This design was run with modified .lib files in place of the original ASAP7 PDK's. Gate delays, capacitances and power were changed (see the excerpt below), so these are not the results of the original ASAP7. The PDK's .lef, .gds and wire RC files are unchanged.

### config.mk
export PLATFORM = asap7
export DESIGN_NAME = load_store_unit
export DESIGN_NICKNAME = d
export VERILOG_FILES = /design/src/rtl/load_store_unit.sv
export SDC_FILE = /design/constraint.sdc
export NUM_CORES = 1
export LEC_CHECK = 0
export BC_NLDM_LIB_FILES = /design/modified/asap7sc7p5t_AO_RVT_FF_nldm_211120.lib /design/modified/asap7sc7p5t_INVBUF_RVT_FF_nldm_220122.lib /design/modified/asap7sc7p5t_OA_RVT_FF_nldm_211120.lib /design/modified/asap7sc7p5t_SIMPLE_RVT_FF_nldm_211120.lib /design/modified/asap7sc7p5t_SEQ_RVT_FF_nldm_220123.lib
export BUFFER_PORTS_ARGS = -buffer_cell BUFx2_ASAP7_75t_R
export CAP_MARGIN = 20
export CELL_PAD_IN_SITES_DETAIL_PLACEMENT = 1
export CELL_PAD_IN_SITES_GLOBAL_PLACEMENT = 1
export CORE_MARGIN = 2
export CORE_UTILIZATION = 35
export CORNER = BC
export DETAILED_ROUTE_END_ITERATION = 12
export PLACE_DENSITY_LB_ADDON = 0.1
export SLEW_MARGIN = 20
export SYNTH_ARGS = -nofsm -noshare
export SYNTH_HDL_FRONTEND = slang
export SYNTH_SLANG_ARGS = --single-unit
### constraint.sdc
# times in ps, capacitances in fF
create_clock -name clk -period 170 [get_ports clk]
set_input_delay 34 -clock clk [delete_from_list [all_inputs] [get_ports clk]]
set_output_delay 34 -clock clk [all_outputs]
set_load 2 [all_outputs]
### src/rtl/load_store_unit.sv
// rtl/load_store_unit.sv - RV32I load/store unit: lane steering, load extension, single-outstanding memory handshake
// Optional macro LSU_MISALIGN_TRAP_EN: misaligned accesses skip memory and complete with rsp_misalign_o=1.
module load_store_unit #(
  parameter int AWIDTH = 32,
  parameter int DWIDTH = 32
) (
  input  logic              clk,
  input  logic              reset,
  input  logic              req_valid_i,
  output logic              req_ready_o,
  input  logic              req_is_store_i,
  input  logic [2:0]        req_funct3_i,
  input  logic [AWIDTH-1:0] req_addr_i,
  input  logic [DWIDTH-1:0] req_wdata_i,
  input  logic [4:0]        req_rd_i,
  output logic              mem_valid_o,
  input  logic              mem_ready_i,
  output logic              mem_we_o,
  output logic [3:0]        mem_be_o,
  output logic [AWIDTH-1:0] mem_addr_o,
  output logic [DWIDTH-1:0] mem_wdata_o,
  input  logic              mem_rvalid_i,
  input  logic [DWIDTH-1:0] mem_rdata_i,
  output logic              rsp_valid_o,
  output logic [4:0]        rsp_rd_o,
  output logic [DWIDTH-1:0] rsp_data_o,
  output logic              rsp_is_load_o,
  output logic              rsp_misalign_o,
  output logic              busy_o
);

  localparam logic [1:0] S_IDLE = 2'd0;
  localparam logic [1:0] S_REQ  = 2'd1;
  localparam logic [1:0] S_WAIT = 2'd2;
  localparam logic [1:0] S_RESP = 2'd3;

  logic [1:0]        r_state;
  logic [2:0]        r_funct3;
  logic [AWIDTH-1:0] r_addr;
  logic [DWIDTH-1:0] r_wdata;
  logic [4:0]        r_rd;
  logic              r_is_store;
  logic [4:0]        r_rsp_rd;
  logic [DWIDTH-1:0] r_rsp_data;
  logic              r_rsp_is_load;
  logic              r_rsp_misalign;

  logic              w_accept;
  logic              w_trap;
  logic              w_in_req;
  logic [3:0]        w_be;
  logic [DWIDTH-1:0] w_wdata;
  logic [7:0]        w_byte;
  logic [15:0]       w_half;
  logic [DWIDTH-1:0] w_load_data;

  assign req_ready_o = (r_state == S_IDLE) && !reset;
  assign w_accept    = req_valid_i && req_ready_o;
  assign w_in_req    = (r_state == S_REQ);

`ifdef LSU_MISALIGN_TRAP_EN
  // Half with odd address, or word (funct3[1]=1 covers 010/011/110/111) not on a 4-byte boundary.
  assign w_trap = ((req_funct3_i[1:0] == 2'b01) && req_addr_i[0]) ||
                  (req_funct3_i[1] && (req_addr_i[1:0] != 2'b00));
`else
  assign w_trap = 1'b0;
`endif

  // Lane selection uses only the size-relevant address bits, so misaligned halves/words align silently.
  always_comb begin
    w_be    = 4'b1111;
    w_wdata = r_wdata;
    case (r_funct3[1:0])
      2'b00: begin
        w_be    = 4'b0001 << r_addr[1:0];
        w_wdata = {4{r_wdata[7:0]}};
      end
      2'b01: begin
        w_be    = r_addr[1] ? 4'b1100 : 4'b0011;
        w_wdata = {2{r_wdata[15:0]}};
      end
      default: begin
        w_be    = 4'b1111;
        w_wdata = r_wdata;
      end
    endcase
  end

  always_comb begin
    w_byte = mem_rdata_i[7:0];
    case (r_addr[1:0])
      2'd0:    w_byte = mem_rdata_i[7:0];
      2'd1:    w_byte = mem_rdata_i[15:8];
      2'd2:    w_byte = mem_rdata_i[23:16];
      default: w_byte = mem_rdata_i[31:24];
    endcase
    w_half = r_addr[1] ? mem_rdata_i[31:16] : mem_rdata_i[15:0];
    case (r_funct3)
      3'b000:  w_load_data = {{24{w_byte[7]}}, w_byte};
      3'b001:  w_load_data = {{16{w_half[15]}}, w_half};
      3'b100:  w_load_data = {24'd0, w_byte};
      3'b101:  w_load_data = {16'd0, w_half};
      default: w_load_data = mem_rdata_i;
    endcase
  end

  assign mem_valid_o = w_in_req;
  assign mem_we_o    = w_in_req && r_is_store;
  assign mem_be_o    = w_in_req ? w_be : 4'b0000;
  assign mem_addr_o  = w_in_req ? {r_addr[AWIDTH-1:2], 2'b00} : '0;
  assign mem_wdata_o = w_in_req ? w_wdata : '0;

  assign rsp_valid_o    = (r_state == S_RESP);
  assign rsp_rd_o       = r_rsp_rd;
  assign rsp_data_o     = r_rsp_data;
  assign rsp_is_load_o  = r_rsp_is_load;
  assign rsp_misalign_o = r_rsp_misalign;
  assign busy_o         = (r_state != S_IDLE);

  always_ff @(posedge clk) begin
    if (reset) begin
      r_state        <= S_IDLE;
      r_funct3       <= 3'd0;
      r_addr         <= '0;
      r_wdata        <= '0;
      r_rd           <= 5'd0;
      r_is_store     <= 1'b0;
      r_rsp_rd       <= 5'd0;
      r_rsp_data     <= '0;
      r_rsp_is_load  <= 1'b0;
      r_rsp_misalign <= 1'b0;
    end else begin
      case (r_state)
        S_IDLE: begin
          if (w_accept) begin
            r_funct3   <= req_funct3_i;
            r_addr     <= req_addr_i;
            r_wdata    <= req_wdata_i;
            r_rd       <= req_rd_i;
            r_is_store <= req_is_store_i;
            if (w_trap) begin
              r_state        <= S_RESP;
              r_rsp_rd       <= req_rd_i;
              r_rsp_data     <= '0;
              r_rsp_is_load  <= !req_is_store_i;
              r_rsp_misalign <= 1'b1;
            end else begin
              r_state <= S_REQ;
            end
          end
        end
        S_REQ: begin
          if (mem_ready_i) begin
            if (r_is_store) begin
              r_state        <= S_RESP;
              r_rsp_rd       <= r_rd;
              r_rsp_data     <= '0;
              r_rsp_is_load  <= 1'b0;
              r_rsp_misalign <= 1'b0;
            end else begin
              r_state <= S_WAIT;
            end
          end
        end
        S_WAIT: begin
          if (mem_rvalid_i) begin
            r_state        <= S_RESP;
            r_rsp_rd       <= r_rd;
            r_rsp_data     <= w_load_data;
            r_rsp_is_load  <= 1'b1;
            r_rsp_misalign <= 1'b0;
          end
        end
        default: r_state <= S_IDLE;
      endcase
    end
  end

endmodule
### asap7_excerpts/config.mk
# Excerpt of asap7/config.mk
# A value set with ?= is a default, which the design's own settings replace.
export DONT_USE_CELLS          = *x1p*_ASAP7* *xp*_ASAP7*
export DONT_USE_CELLS          += SDF* ICG*
export MIN_ROUTING_LAYER       ?= M2
export MIN_CLK_ROUTING_LAYER   ?= M4
export MAX_ROUTING_LAYER       ?= M7
### asap7_excerpts/tech.lef
# Excerpt of asap7/lef/asap7_tech_1x_201209.lef
LAYER M1
  TYPE ROUTING ;
  DIRECTION VERTICAL ;
  PITCH 0.036 ;
  WIDTH 0.018 ;
END M1
LAYER M2
  TYPE ROUTING ;
  DIRECTION HORIZONTAL ;
  WIDTH 0.018 ;
  PITCH 0.045 0.036 ;
END M2
LAYER M3
  TYPE ROUTING ;
  DIRECTION VERTICAL ;
  PITCH 0.036 ;
  WIDTH 0.018 ;
END M3
LAYER M4
  TYPE ROUTING ;
  DIRECTION HORIZONTAL ;
  PITCH 0.048 ;
  WIDTH 0.024 ;
END M4
LAYER M5
  TYPE ROUTING ;
  DIRECTION VERTICAL ;
  PITCH 0.048 ;
  WIDTH 0.024 ;
END M5
LAYER M6
  TYPE ROUTING ;
  DIRECTION HORIZONTAL ;
  PITCH 0.064 ;
  WIDTH 0.032 ;
END M6
LAYER M7
  TYPE ROUTING ;
  DIRECTION VERTICAL ;
  PITCH 0.064 ;
  WIDTH 0.032 ;
  TYPE ROUTING ;
  DIRECTION VERTICAL ;
END M7
# Excerpt of asap7/lef/asap7sc7p5t_28_R_1x_220121a.lef
SITE asap7sc7p5t
  CLASS CORE ;
  SIZE 0.054 BY 0.270 ;
END asap7sc7p5t
### asap7_excerpts/setRC.tcl
# Excerpt of asap7/setRC.tcl
# Resistance in kohm and capacitance in fF, per um of wire. Final timing uses extracted values instead.
set_layer_rc -layer M2 -resistance 4.62311E-02 -capacitance 1.84542E-01
set_layer_rc -layer M3 -resistance 3.63251E-02 -capacitance 1.53955E-01
set_layer_rc -layer M4 -resistance 2.03083E-02 -capacitance 1.89434E-01
set_layer_rc -layer M5 -resistance 1.93005E-02 -capacitance 1.71593E-01
set_layer_rc -layer M6 -resistance 1.18619E-02 -capacitance 1.76146E-01
set_layer_rc -layer M7 -resistance 1.25311E-02 -capacitance 1.47030E-01
set_wire_rc -signal -resistance 3.23151E-02 -capacitance 1.73323E-01
set_wire_rc -clock -resistance 5.13971E-02 -capacitance 1.44549E-01
### asap7_excerpts/modified/cells.lib
/* modified .lib (not the original values) */
/* Excerpt of the modified library that the flow read. It holds, for a selection of cell families,
   the type with the most total area after synthesis. Some cells of the worst setup path after
   synthesis are included. Delay tables are given for some arcs of that path, cut to the rows and
   columns near its slews and loads. Of an arc's conditions, only those that set its delay on the
   path are kept. Further tables are examples, with their first few index points only. Units and
   nominal conditions, the same in each file, are given once. Everything else is left out. */
/* /design/modified/asap7sc7p5t_AO_RVT_FF_nldm_211120.lib (modified) */
library (asap7sc7p5t_AO_RVT_FF_nldm_211120) {
  delay_model : table_lookup;
  capacitive_load_unit (1,ff);
  leakage_power_unit : "1pW";
  time_unit : "1ps";
  voltage_unit : "1V";
  nom_voltage : 0.77;
  lu_table_template (delay_template_7x7_x1) {
    variable_1 : input_net_transition;
    variable_2 : total_output_net_capacitance;
  }
  cell (AO21x1_ASAP7_75t_R) {
    area : 0.08748;
    leakage_power () {
      value : 156.649;
    }
    pin (Y) {
      direction : output;
      function : "(A1 * A2) + (B)";
      max_capacitance : 46.08;
    }
    pin (A1) {
      direction : input;
      capacitance : 0.589008;
    }
    pin (A2) {
      direction : input;
      capacitance : 0.602464;
    }
    pin (B) {
      direction : input;
      capacitance : 0.60274;
    }
  }
  cell (AOI211x1_ASAP7_75t_R) {
    area : 0.17496;
    pin (Y) {
      direction : output;
      function : "(!A1 * !B * !C) + (!A2 * !B * !C)";
      max_capacitance : 46.08;
      timing () {
        related_pin : "C";
        timing_sense : negative_unate;
        timing_type : combinational;
        when : "(!A1 * A2 * !B)";
        cell_rise (delay_template_7x7_x1) {
          index_1 ("5, 10");
          index_2 ("1.44, 2.88");
          values ( \
            "9.74907, 14.4617", \
            "10.8751, 15.6058" \
          );
        }
      }
    }
    pin (A1) {
      direction : input;
      capacitance : 0.869981;
    }
    pin (A2) {
      direction : input;
      capacitance : 0.94715;
    }
    pin (B) {
      direction : input;
      capacitance : 0.926319;
    }
    pin (C) {
      direction : input;
      capacitance : 1.0067;
    }
  }
}
/* /design/modified/asap7sc7p5t_INVBUF_RVT_FF_nldm_220122.lib (modified) */
library (asap7sc7p5t_INVBUF_RVT_FF_nldm_211120) {
  lu_table_template (delay_template_7x7_x1) {
    variable_1 : input_net_transition;
    variable_2 : total_output_net_capacitance;
  }
  cell (BUFx2_ASAP7_75t_R) {
    area : 0.0729;
    leakage_power () {
      value : 145.254;
    }
    pin (Y) {
      direction : output;
      function : "A";
      max_capacitance : 92.16;
    }
    pin (A) {
      direction : input;
      capacitance : 0.525108;
    }
  }
  cell (BUFx3_ASAP7_75t_R) {
    area : 0.08748;
    pin (Y) {
      direction : output;
      function : "A";
      max_capacitance : 92.16;
      timing () {
        related_pin : "A";
        timing_sense : positive_unate;
        timing_type : combinational;
        cell_rise (delay_template_7x7_x1) {
          index_1 ("5, 10");
          index_2 ("5.76, 11.52");
          values ( \
            "16.8152, 22.3425", \
            "18.371, 23.8904" \
          );
        }
      }
    }
    pin (A) {
      direction : input;
      capacitance : 0.631097;
    }
  }
  cell (INVx1_ASAP7_75t_R) {
    area : 0.04374;
    leakage_power () {
      value : 49.2505;
    }
    pin (Y) {
      direction : output;
      function : "!A";
      max_capacitance : 46.08;
      timing () {
        related_pin : "A";
        timing_sense : negative_unate;
        timing_type : combinational;
        cell_fall (delay_template_7x7_x1) {
          index_1 ("10, 20");
          index_2 ("2.88, 5.76");
          values ( \
            "12.393, 19.5923", \
            "15.6512, 23.1616" \
          );
        }
      }
    }
    pin (A) {
      direction : input;
      capacitance : 0.635856;
    }
  }
}
/* /design/modified/asap7sc7p5t_OA_RVT_FF_nldm_211120.lib (modified) */
library (asap7sc7p5t_OA_RVT_FF_nldm_211120) {
  lu_table_template (delay_template_7x7_x1) {
    variable_1 : input_net_transition;
    variable_2 : total_output_net_capacitance;
  }
  power_lut_template (power_template_7x7_x1) {
    variable_1 : input_transition_time;
    variable_2 : total_output_net_capacitance;
  }
  cell (OA211x2_ASAP7_75t_R) {
    area : 0.11664;
    pin (Y) {
      direction : output;
      function : "(A1 * B * C) + (A2 * B * C)";
      max_capacitance : 92.16;
      timing () {
        related_pin : "A1";
        timing_sense : positive_unate;
        timing_type : combinational;
        cell_fall (delay_template_7x7_x1) {
          index_1 ("20, 40");
          index_2 ("1.44, 2.88");
          values ( \
            "22.4728, 24.9199", \
            "26.0749, 28.5694" \
          );
        }
      }
    }
    pin (A1) {
      direction : input;
      capacitance : 0.757632;
    }
    pin (A2) {
      direction : input;
      capacitance : 0.798587;
    }
    pin (B) {
      direction : input;
      capacitance : 0.611824;
    }
    pin (C) {
      direction : input;
      capacitance : 0.626165;
    }
  }
  cell (OAI21x1_ASAP7_75t_R) {
    area : 0.11664;
    leakage_power () {
      value : 153.845;
    }
    pin (Y) {
      direction : output;
      function : "(!A1 * !A2) + (!B)";
      max_capacitance : 46.08;
      internal_power () {
        related_pin : "B";
        when : "(!A1 * A2)";
        rise_power (power_template_7x7_x1) {
          index_1 ("5, 10");
          index_2 ("0.72, 1.44, 2.88");
          values ( \
            "0.372115, 0.37931, 0.389317", \
            "0.363494, 0.367836, 0.37701" \
          );
        }
      }
    }
    pin (A1) {
      direction : input;
      capacitance : 1.73489;
    }
    pin (A2) {
      direction : input;
      capacitance : 1.51049;
    }
    pin (B) {
      direction : input;
      capacitance : 1.93045;
    }
  }
}
/* /design/modified/asap7sc7p5t_SIMPLE_RVT_FF_nldm_211120.lib (modified) */
library (asap7sc7p5t_SIMPLE_RVT_FF_nldm_250407) {
  lu_table_template (delay_template_7x7) {
    variable_1 : input_net_transition;
    variable_2 : total_output_net_capacitance;
  }
  power_lut_template (power_template_7x7) {
    variable_1 : input_transition_time;
    variable_2 : total_output_net_capacitance;
  }
  cell (AND3x1_ASAP7_75t_R) {
    area : 0.08748;
    cell_leakage_power : 60.6134;
    leakage_power () {
      value : 60.6134;
    }
    pin (Y) {
      direction : output;
      function : "(A * B * C)";
      max_capacitance : 46.08;
      timing () {
        related_pin : "A";
        timing_sense : positive_unate;
        timing_type : combinational;
        cell_rise (delay_template_7x7) {
          index_1 ("5, 10, 20");
          index_2 ("0.72, 1.44");
          values ( \
            "19.4016, 22.5549", \
            "20.9484, 24.0841", \
            "24.0144, 27.1666" \
          );
        }
      }
    }
    pin (A) {
      direction : input;
      capacitance : 0.666388;
    }
    pin (B) {
      direction : input;
      capacitance : 0.624696;
    }
    pin (C) {
      direction : input;
      capacitance : 0.658325;
    }
  }
  cell (NAND2x1_ASAP7_75t_R) {
    area : 0.08748;
    cell_leakage_power : 108.074;
    leakage_power () {
      value : 108.074;
    }
    pin (Y) {
      direction : output;
      function : "(!A) + (!B)";
      max_capacitance : 46.08;
      timing () {
        related_pin : "A";
        timing_sense : negative_unate;
        timing_type : combinational;
        cell_rise (delay_template_7x7) {
          index_1 ("5, 10, 20");
          index_2 ("0.72, 1.44, 2.88");
          values ( \
            "5.73866, 7.22033, 10.1005", \
            "6.95155, 8.44207, 11.3418", \
            "9.09778, 10.8713, 13.8854" \
          );
        }
      }
      internal_power () {
        related_pin : "B";
        rise_power (power_template_7x7) {
          index_1 ("5, 10, 20");
          index_2 ("0.72, 1.44");
          values ( \
            "0.246042, 0.269004", \
            "0.224405, 0.244327", \
            "0.216756, 0.228674" \
          );
        }
      }
    }
    pin (A) {
      direction : input;
      capacitance : 1.14372;
    }
    pin (B) {
      direction : input;
      capacitance : 1.14538;
    }
  }
  cell (NOR2x1_ASAP7_75t_R) {
    area : 0.08748;
    cell_leakage_power : 84.8649;
    leakage_power () {
      value : 84.8649;
    }
    pin (Y) {
      direction : output;
      function : "(!A * !B)";
      max_capacitance : 46.08;
      timing () {
        related_pin : "A";
        timing_sense : negative_unate;
        timing_type : combinational;
        cell_rise (delay_template_7x7) {
          index_1 ("5, 10");
          index_2 ("0.72, 1.44, 2.88");
          values ( \
            "5.4229, 6.93272, 9.88574", \
            "6.39697, 7.95498, 10.9228" \
          );
        }
      }
    }
    pin (A) {
      direction : input;
      capacitance : 1.45985;
    }
    pin (B) {
      direction : input;
      capacitance : 1.47961;
    }
  }
  cell (OR2x2_ASAP7_75t_R) {
    area : 0.08748;
    cell_leakage_power : 153.791;
    leakage_power () {
      value : 153.791;
    }
    pin (Y) {
      direction : output;
      function : "(A) + (B)";
      max_capacitance : 92.16;
      timing () {
        related_pin : "A";
        timing_sense : positive_unate;
        timing_type : combinational;
        cell_rise (delay_template_7x7) {
          index_1 ("5, 10");
          index_2 ("1.44, 2.88");
          values ( \
            "19.5687, 22.7954", \
            "21.7068, 24.9252" \
          );
        }
      }
    }
    pin (A) {
      direction : input;
      capacitance : 0.631531;
    }
    pin (B) {
      direction : input;
      capacitance : 0.629246;
    }
  }
  cell (TIELOx1_ASAP7_75t_R) {
    area : 0.04374;
    cell_leakage_power : 1.52608;
    leakage_power () {
      value : 1.52608;
    }
    pin (L) {
      direction : output;
      function : "0";
    }
  }
}
/* /design/modified/asap7sc7p5t_SEQ_RVT_FF_nldm_220123.lib (modified) */
library (asap7sc7p5t_SEQ_RVT_FF_nldm_220123) {
  lu_table_template (delay_template_7x7) {
    variable_1 : input_net_transition;
    variable_2 : total_output_net_capacitance;
  }
  power_lut_template (passive_power_template_7x1) {
    variable_1 : input_transition_time;
  }
  cell (DFFHQNx1_ASAP7_75t_R) {
    area : 0.2916;
    leakage_power () {
      value : 188.373;
    }
    pin (QN) {
      direction : output;
      function : "IQN";
      max_capacitance : 46.08;
      timing () {
        related_pin : "CLK";
        timing_sense : non_unate;
        timing_type : rising_edge;
        cell_rise (delay_template_7x7) {
          index_1 ("5, 10");
          index_2 ("0.72, 1.44, 2.88");
          values ( \
            "26.6664, 29.2981, 33.601", \
            "27.909, 30.5092, 34.817" \
          );
        }
      }
    }
    pin (CLK) {
      direction : input;
      capacitance : 0.553331;
      internal_power () {
        when : "(!D * !QN)";
        fall_power (passive_power_template_7x1) {
          index_1 ("5, 10, 20");
          values ( \
            "0.59125, 0.586477, 0.58223" \
          );
        }
      }
    }
    pin (D) {
      direction : input;
      capacitance : 0.658631;
    }
    ff (IQN,IQNN) {
      clocked_on : "CLK";
      next_state : "!D";
    }
  }
}
(results with the modified .lib)
Word-level counts from Yosys, hierarchy flattened
Index checks and enable logic that the tools add are counted.
Word-level totals
  register bits: 114
  input port bits: 110
  output and inout port bits: 112
  word-level logic and storage cells: 65
Operators by class
  eq/ne operators: 13
  shift operators: 1
  mux-type cells: 28
  reduce and logical (&&, ||, !) cells: 13
Operators by type and width (count)
  2-to-1 mux 32 bit: 5
  one-hot mux 32 bit (2 select lines): 2
  one-hot mux 32 bit (4 select lines): 1
  one-hot mux 8 bit (3 select lines): 1
  2-to-1 mux 16 bit: 1
  2-to-1 mux 5 bit: 3
  one-hot mux 5 bit (2 select lines): 1
  2-to-1 mux 4 bit: 2
  != test 2 bit (second input constant): 4
  one-hot mux 4 bit (2 select lines): 1
  == test 2 x 1 -> 1 bit (second input constant): 3
  == test 2 bit (second input constant): 3
  == test 3 bit (second input constant): 2
  logical NOT 2 bit: 3
  2-to-1 mux 2 bit: 3
  one-hot mux 2 bit (3 select lines): 1
  2-to-1 mux 1 bit: 5
  one-hot mux 1 bit (2 select lines): 2
  AND reduction 4 bit: 1
  nonzero test 2 bit: 2
  left shift 1 x 2 -> 4 bit (first input constant): 1
  == test 3 x 1 -> 1 bit (second input constant): 1
  logical AND 1 bit: 3
  logical NOT 3 bit: 1
  other kinds (3): 3

Depth between registers and ports, before layout
  depth after elaboration: 5
  mapped depth: 8
  mapped depth without buffers: 5

Worst setup path before layout
No wires, ideal clock.
  path type: register -> output
  start: register r_funct3[0]
  end: output port mem_wdata_o[24]
  arrival time: 152.5 ps
  data required time: 136.0 ps
  slack: -16.5 ps
  cell stages (with the launch flop): 7
  path buffers: 3
  path through: DFFHQNx1 > BUFx3 > INVx1 > BUFx2 > BUFx2 > OA211x2 > AOI211x1
Between the ends
  longest elaborated chain between the ends: 3
  elaborated cells on any way between the ends: 4
  those cells by class: eq/ne: 1; mux: 2; reduce/logical: 1
Ends and longest elaborated chain
  start, declared: line 38  | logic [2:0] r_funct3;
  start signal, assigned: line 136  | r_funct3 <= req_funct3_i;
  == test 2 x 1 -> 1 bit or logical NOT 2 bit (tied branches): line 73  | case (r_funct3[1:0])
  one-hot mux 32 bit (2 select lines) *: line 73
  2-to-1 mux 32 bit *: line 111  | assign mem_wdata_o = w_in_req ? w_wdata : '0;
  end, declared: line 21  | output logic [DWIDTH-1:0] mem_wdata_o,
Mark *: on every way between the ends. The rest lies on a longest branch, timed or not.

Worst setup path in the final report
  start: register r_funct3[0]
  end: output port mem_wdata_o[31]
Same word-level chain as after synthesis.

Cells and area after synthesis, for the excerpt's cell types
Cells by type
  DFFHQNx1: count 113, area 32.951 um^2
  OAI21x1: count 91, area 10.614 um^2
  OA211x2: count 58, area 6.765 um^2
  NAND2x1: count 47, area 4.112 um^2
  INVx1: count 77, area 3.368 um^2
  NOR2x1: count 35, area 3.062 um^2
  BUFx2: count 41, area 2.989 um^2
  AO21x1: count 20, area 1.750 um^2
  AOI211x1: count 9, area 1.575 um^2
  AND3x1: count 15, area 1.312 um^2
  BUFx3: count 13, area 1.137 um^2
  OR2x2: count 9, area 0.787 um^2
  TIELOx1: count 1, area 0.044 um^2
  types not in the excerpt (14): count 150, area 17.044 um^2
  all cells: count 679, area 87.509 um^2

Worst setup path after synthesis, arc by arc
No wires, ideal clock.
Start of the path
  path type: register -> output
  launch clock arrival: 0.0 ps
Arcs
  DFFHQNx1: timing arc CLK -> QN, edges rise -> rise, input slew 0.0 ps, fanout 1, load 0.63 fF, arc delay 25.1 ps
  BUFx3: timing arc A -> Y, edges rise -> rise, input slew 9.5 ps, fanout 10, load 6.61 fF, arc delay 19.0 ps
  INVx1: timing arc A -> Y, edges rise -> fall, input slew 17.0 ps, fanout 5, load 3.53 fF, arc delay 16.4 ps
  BUFx2: timing arc A -> Y, edges fall -> fall, input slew 22.4 ps, fanout 10, load 7.42 fF, arc delay 27.8 ps
  BUFx2: timing arc A -> Y, edges fall -> fall, input slew 22.3 ps, fanout 10, load 8.43 fF, arc delay 29.1 ps
  OA211x2: timing arc A1 -> Y, edges fall -> fall, input slew 24.9 ps, fanout 1, load 1.01 fF, arc delay 22.6 ps
  AOI211x1: timing arc C -> Y, edges fall -> rise, input slew 9.0 ps, fanout 1, load 2.00 fF, arc delay 12.5 ps
At the end point
  arrival time: 152.5 ps
  data required time: 136.0 ps
  slack: -16.5 ps

(results with the modified .lib)
==> impl_results.md <==
* DR WL M4 at 292 um
* Synth top area share at 37.65%
* CP max FO at 4
* Remaining DRCs at 0
* Layout cell share with drive strength beyond 1 at 63.65%
* Ports at 222
* Comb pwr share at 36.5%
* Post-Syn Area at 87.51 um^2
* Final nets at 1248
* Routed Wire Length at 3320 um
* Initial core utilization at 36.18%
* Fmax at 4.337 GHz
* Switch share at 30.29%
* Top_reg_cell synth: DFFHQNx1
* Vias per cell at 6.672
* Vias in the first global route at 8275
* Fin crit share at 135.6%
* Routed Antenna Nets at 0
* WP data required at 136 ps
* Peak supply drop at 0.01118 V
* Clk root buf: BUFx4
* Reg2reg end: rsp_data_o[23]$_SDFFE_PP0P_
* Clock Power Share at 38.4%
* PortBufs at 218
* Worst setup SP type: flip-flop
* Clock buffer depth at 2
* Sequential power share at 25.2%
* Max Cap Violations at 0
* Power per Cell Area at 29520 nW/um^2
* Tmin final at 230.6 ps
* Hold Path Class: input pin to flip-flop
* Cell Int Power at 2.946 mW
* Skew-Pair Late Insertion Delay at 62 ps
* R2R cell count at 8
* Arr. time, crit path at 197 ps
* Filler cell count at 1761
* Global route overflow at 0
* Routed via count at 8434
* Seq/Total Area, Yosys at 37.65%
* Clock sinks at 113
* H-tree depth at 4
* DIE AREA at 392.5 um^2
* Layout area overhead at 63.58%
* Commonest non-fill, non-tap cell in the layout: BUFx2
* First-pass GRT wire length at 4563 um
* Die width at 19.81 um
* Synth Instances at 679
* #FFs+latches synth at 113
* Setup crit end kind: output pin
* Slew headroom at 81.31%
* CTS tree: built
* Outcome: finished, violations left
* Gpl congestion at 0.5611
* Pin count of the biggest net entering global routing at 22
* Hpwl dp at 2224 um
* R2R setup slack at -32 ps
* Worst slew pin tran at 59.82 ps
* Setup Skew at 3.787 ps
* Final worst slack at -60.60 ps
* GRT Util Overall at 9.275%
* Power after layout at 4.226 mW
* Syn Area/Cell at 0.1289 um^2
* Total core area at 241.8 um^2
* FFs w/ async S/R, synth at 0%
* Critical path launch point: r_funct3[0]$_SDFFE_PP0P_
* Final hold viol count at 0
* # diodes at 0
* M3 WL at 1663 um
* NetSw at 1.280 mW
* WL per Instance at 2.627 um
* Type of the worst setup path: flip-flop to output pin
* Final setup violation count at 181
* CTS clk-pin slew, worst paths at 11 ps
* Netlist cell types at 27
* P_leak at 163.3 nW
* Most frequent cells in the layout: BUFx2, DFFHQNx1, BUFx6f
* Cell taking the most area after synthesis: DFFHQNx1
* Detailed Route Iter0 Violations at 147
* RSZ-0062 raised after global routing: true
* Yosys warnings at 1
* Die H at 19.81 um
* Final max-slew violation count at 0
* Failing checks: negative setup slack
* M2 WL at 1177 um
* Reg-to-reg startpoint: r_funct3[1]$_SDFFE_PP0P_
* Rows at 57
* End of the critical path: mem_wdata_o[31]
* Drt pass-1 iters at 4
* Dpl ws at -15.42 ps
* Area contributors post-synth: DFFHQNx1, OAI21x1, OA21x2, OA211x2, NAND2x1
* Total CTS buffers at 17
## registers in the layout (all words and copies together) (netlist names)
register	count
r_addr	32
r_wdata	32
rsp_data_o	32
r_rd	5
rsp_rd_o	5
r_funct3	3
r_state	2
r_is_store	1
rsp_is_load_o	1
## final cells by class
| cell class | count | area (um^2) | area share [%] |
|---|---|---|---|
| Sequential cell | 113 | 32.99 | 23.05 |
| Clock inverter | 5 | 0.5103 | 0.3565 |
| Inverter | 78 | 3.587 | 2.506 |
| Tap cell | 114 | 3.324 | 2.322 |
| Tie cell | 3 | 0.1312 | 0.09167 |
| Timing Repair inverter | 2 | 0.2187 | 0.1528 |
| Multi-Input combinational cell | 424 | 48.00 | 33.53 |
| Clock buffer | 26 | 5.118 | 3.575 |
| Timing Repair Buffer | 499 | 49.27 | 34.42 |
## Yosys cell counts, drive strengths merged (4+ instances only)
cell,number
OAI21,91
NAND2,47
AOI211,9
DFFHQN,113
AO221,6
NOR2,35
OR3,6
AND3,15
BUF,65
OR2,9
OAI22,17
OA211,58
AO21,20
AOI21,7
INV,78
AOI22,6
AND2,4
OA21,82
## layer usage
layer | share of wire [%] | global-route usage, %
M5 | 5.6 | 3.457
M3 | 50 | 19.54
M4 | 8.8 | 4.073
M6 | 0 | 0
M2 | 35 | 18.07
M7 | 0 | 0
## worst max-delay path: stages, from the launching register on
cell	delay, ps
DFFHQNx2	41
BUFx4f	20
OR2x2	23
OA211x2	23
AOI211x1	9
BUFx2	18
## power groups by stage
stage / Combinational [mW] / Sequential [mW] / Clock, mW
after detailed placement: 1.07 / 1.07 / 0
after CTS: 1.36 / 1.05 / 1.63
after floorplan: 0.759 / 1.05 / 0
after global placement: 1.06 / 1.07 / 0
after global routing: 1.59 / 1.07 / 1.66
final: 1.54 / 1.06 / 1.62
## kinds of logic (layout without fill, tap and decap cells)
| group | after synthesis | in the layout | synth area share (%) |
|---|---|---|---|
| buf+inv | 143 | 610 | 10.38 |
| other cells | 1 | 3 | 0.04998 |
| compound gates | 302 | 303 | 39.84 |
| flops | 113 | 113 | 37.65 |
| simple gates | 120 | 121 | 12.08 |
## how the worst min path moves through the flow
stage                                      from                     endpoint  slack [ps]  cells after the start
floorplan            rsp_data_o[0]$_SDFFE_PP0P_   rsp_data_o[0]$_SDFFE_PP0P_          28                      1
global placement     rsp_data_o[0]$_SDFFE_PP0P_   rsp_data_o[0]$_SDFFE_PP0P_          29                      1
detailed placement  rsp_data_o[21]$_SDFFE_PP0P_  rsp_data_o[21]$_SDFFE_PP0P_          29                      1
CTS                              mem_rdata_i[0]   rsp_data_o[0]$_SDFFE_PP0P_        0.05                      4
global route                    req_wdata_i[22]     r_wdata[22]$_SDFFE_PP0P_         0.2                      3
finish                           mem_rdata_i[0]   rsp_data_o[0]$_SDFFE_PP0P_           2                      4
## metrics by stage
stage	utilization, %	instance area (um^2)	cells	hold WS (ps)	TNS, ps
after floorplan	-	87.92	681	28.45	-85.04
after global placement	45.14	109.2	1018	29.08	-297.5
after detailed placement	45.14	109.2	1018	29.38	-368.5
after CTS	54.99	133.0	1220	0.04524	-4146
after global routing	59.19	143.1	1264	0.2051	-5616
final	59.19	143.1	1264	1.939	-4612
## what timing repair did
action	in CTS	in global routing
endpoints found under the setup margin	91	180
setup buffers	20	23
hold endpoints to repair	81	7
pin swaps	39	13
gates cloned	13	18
resized for setup	153	138
hold buffers	138	7
Note: power is estimated with default switching activity, not from simulation.
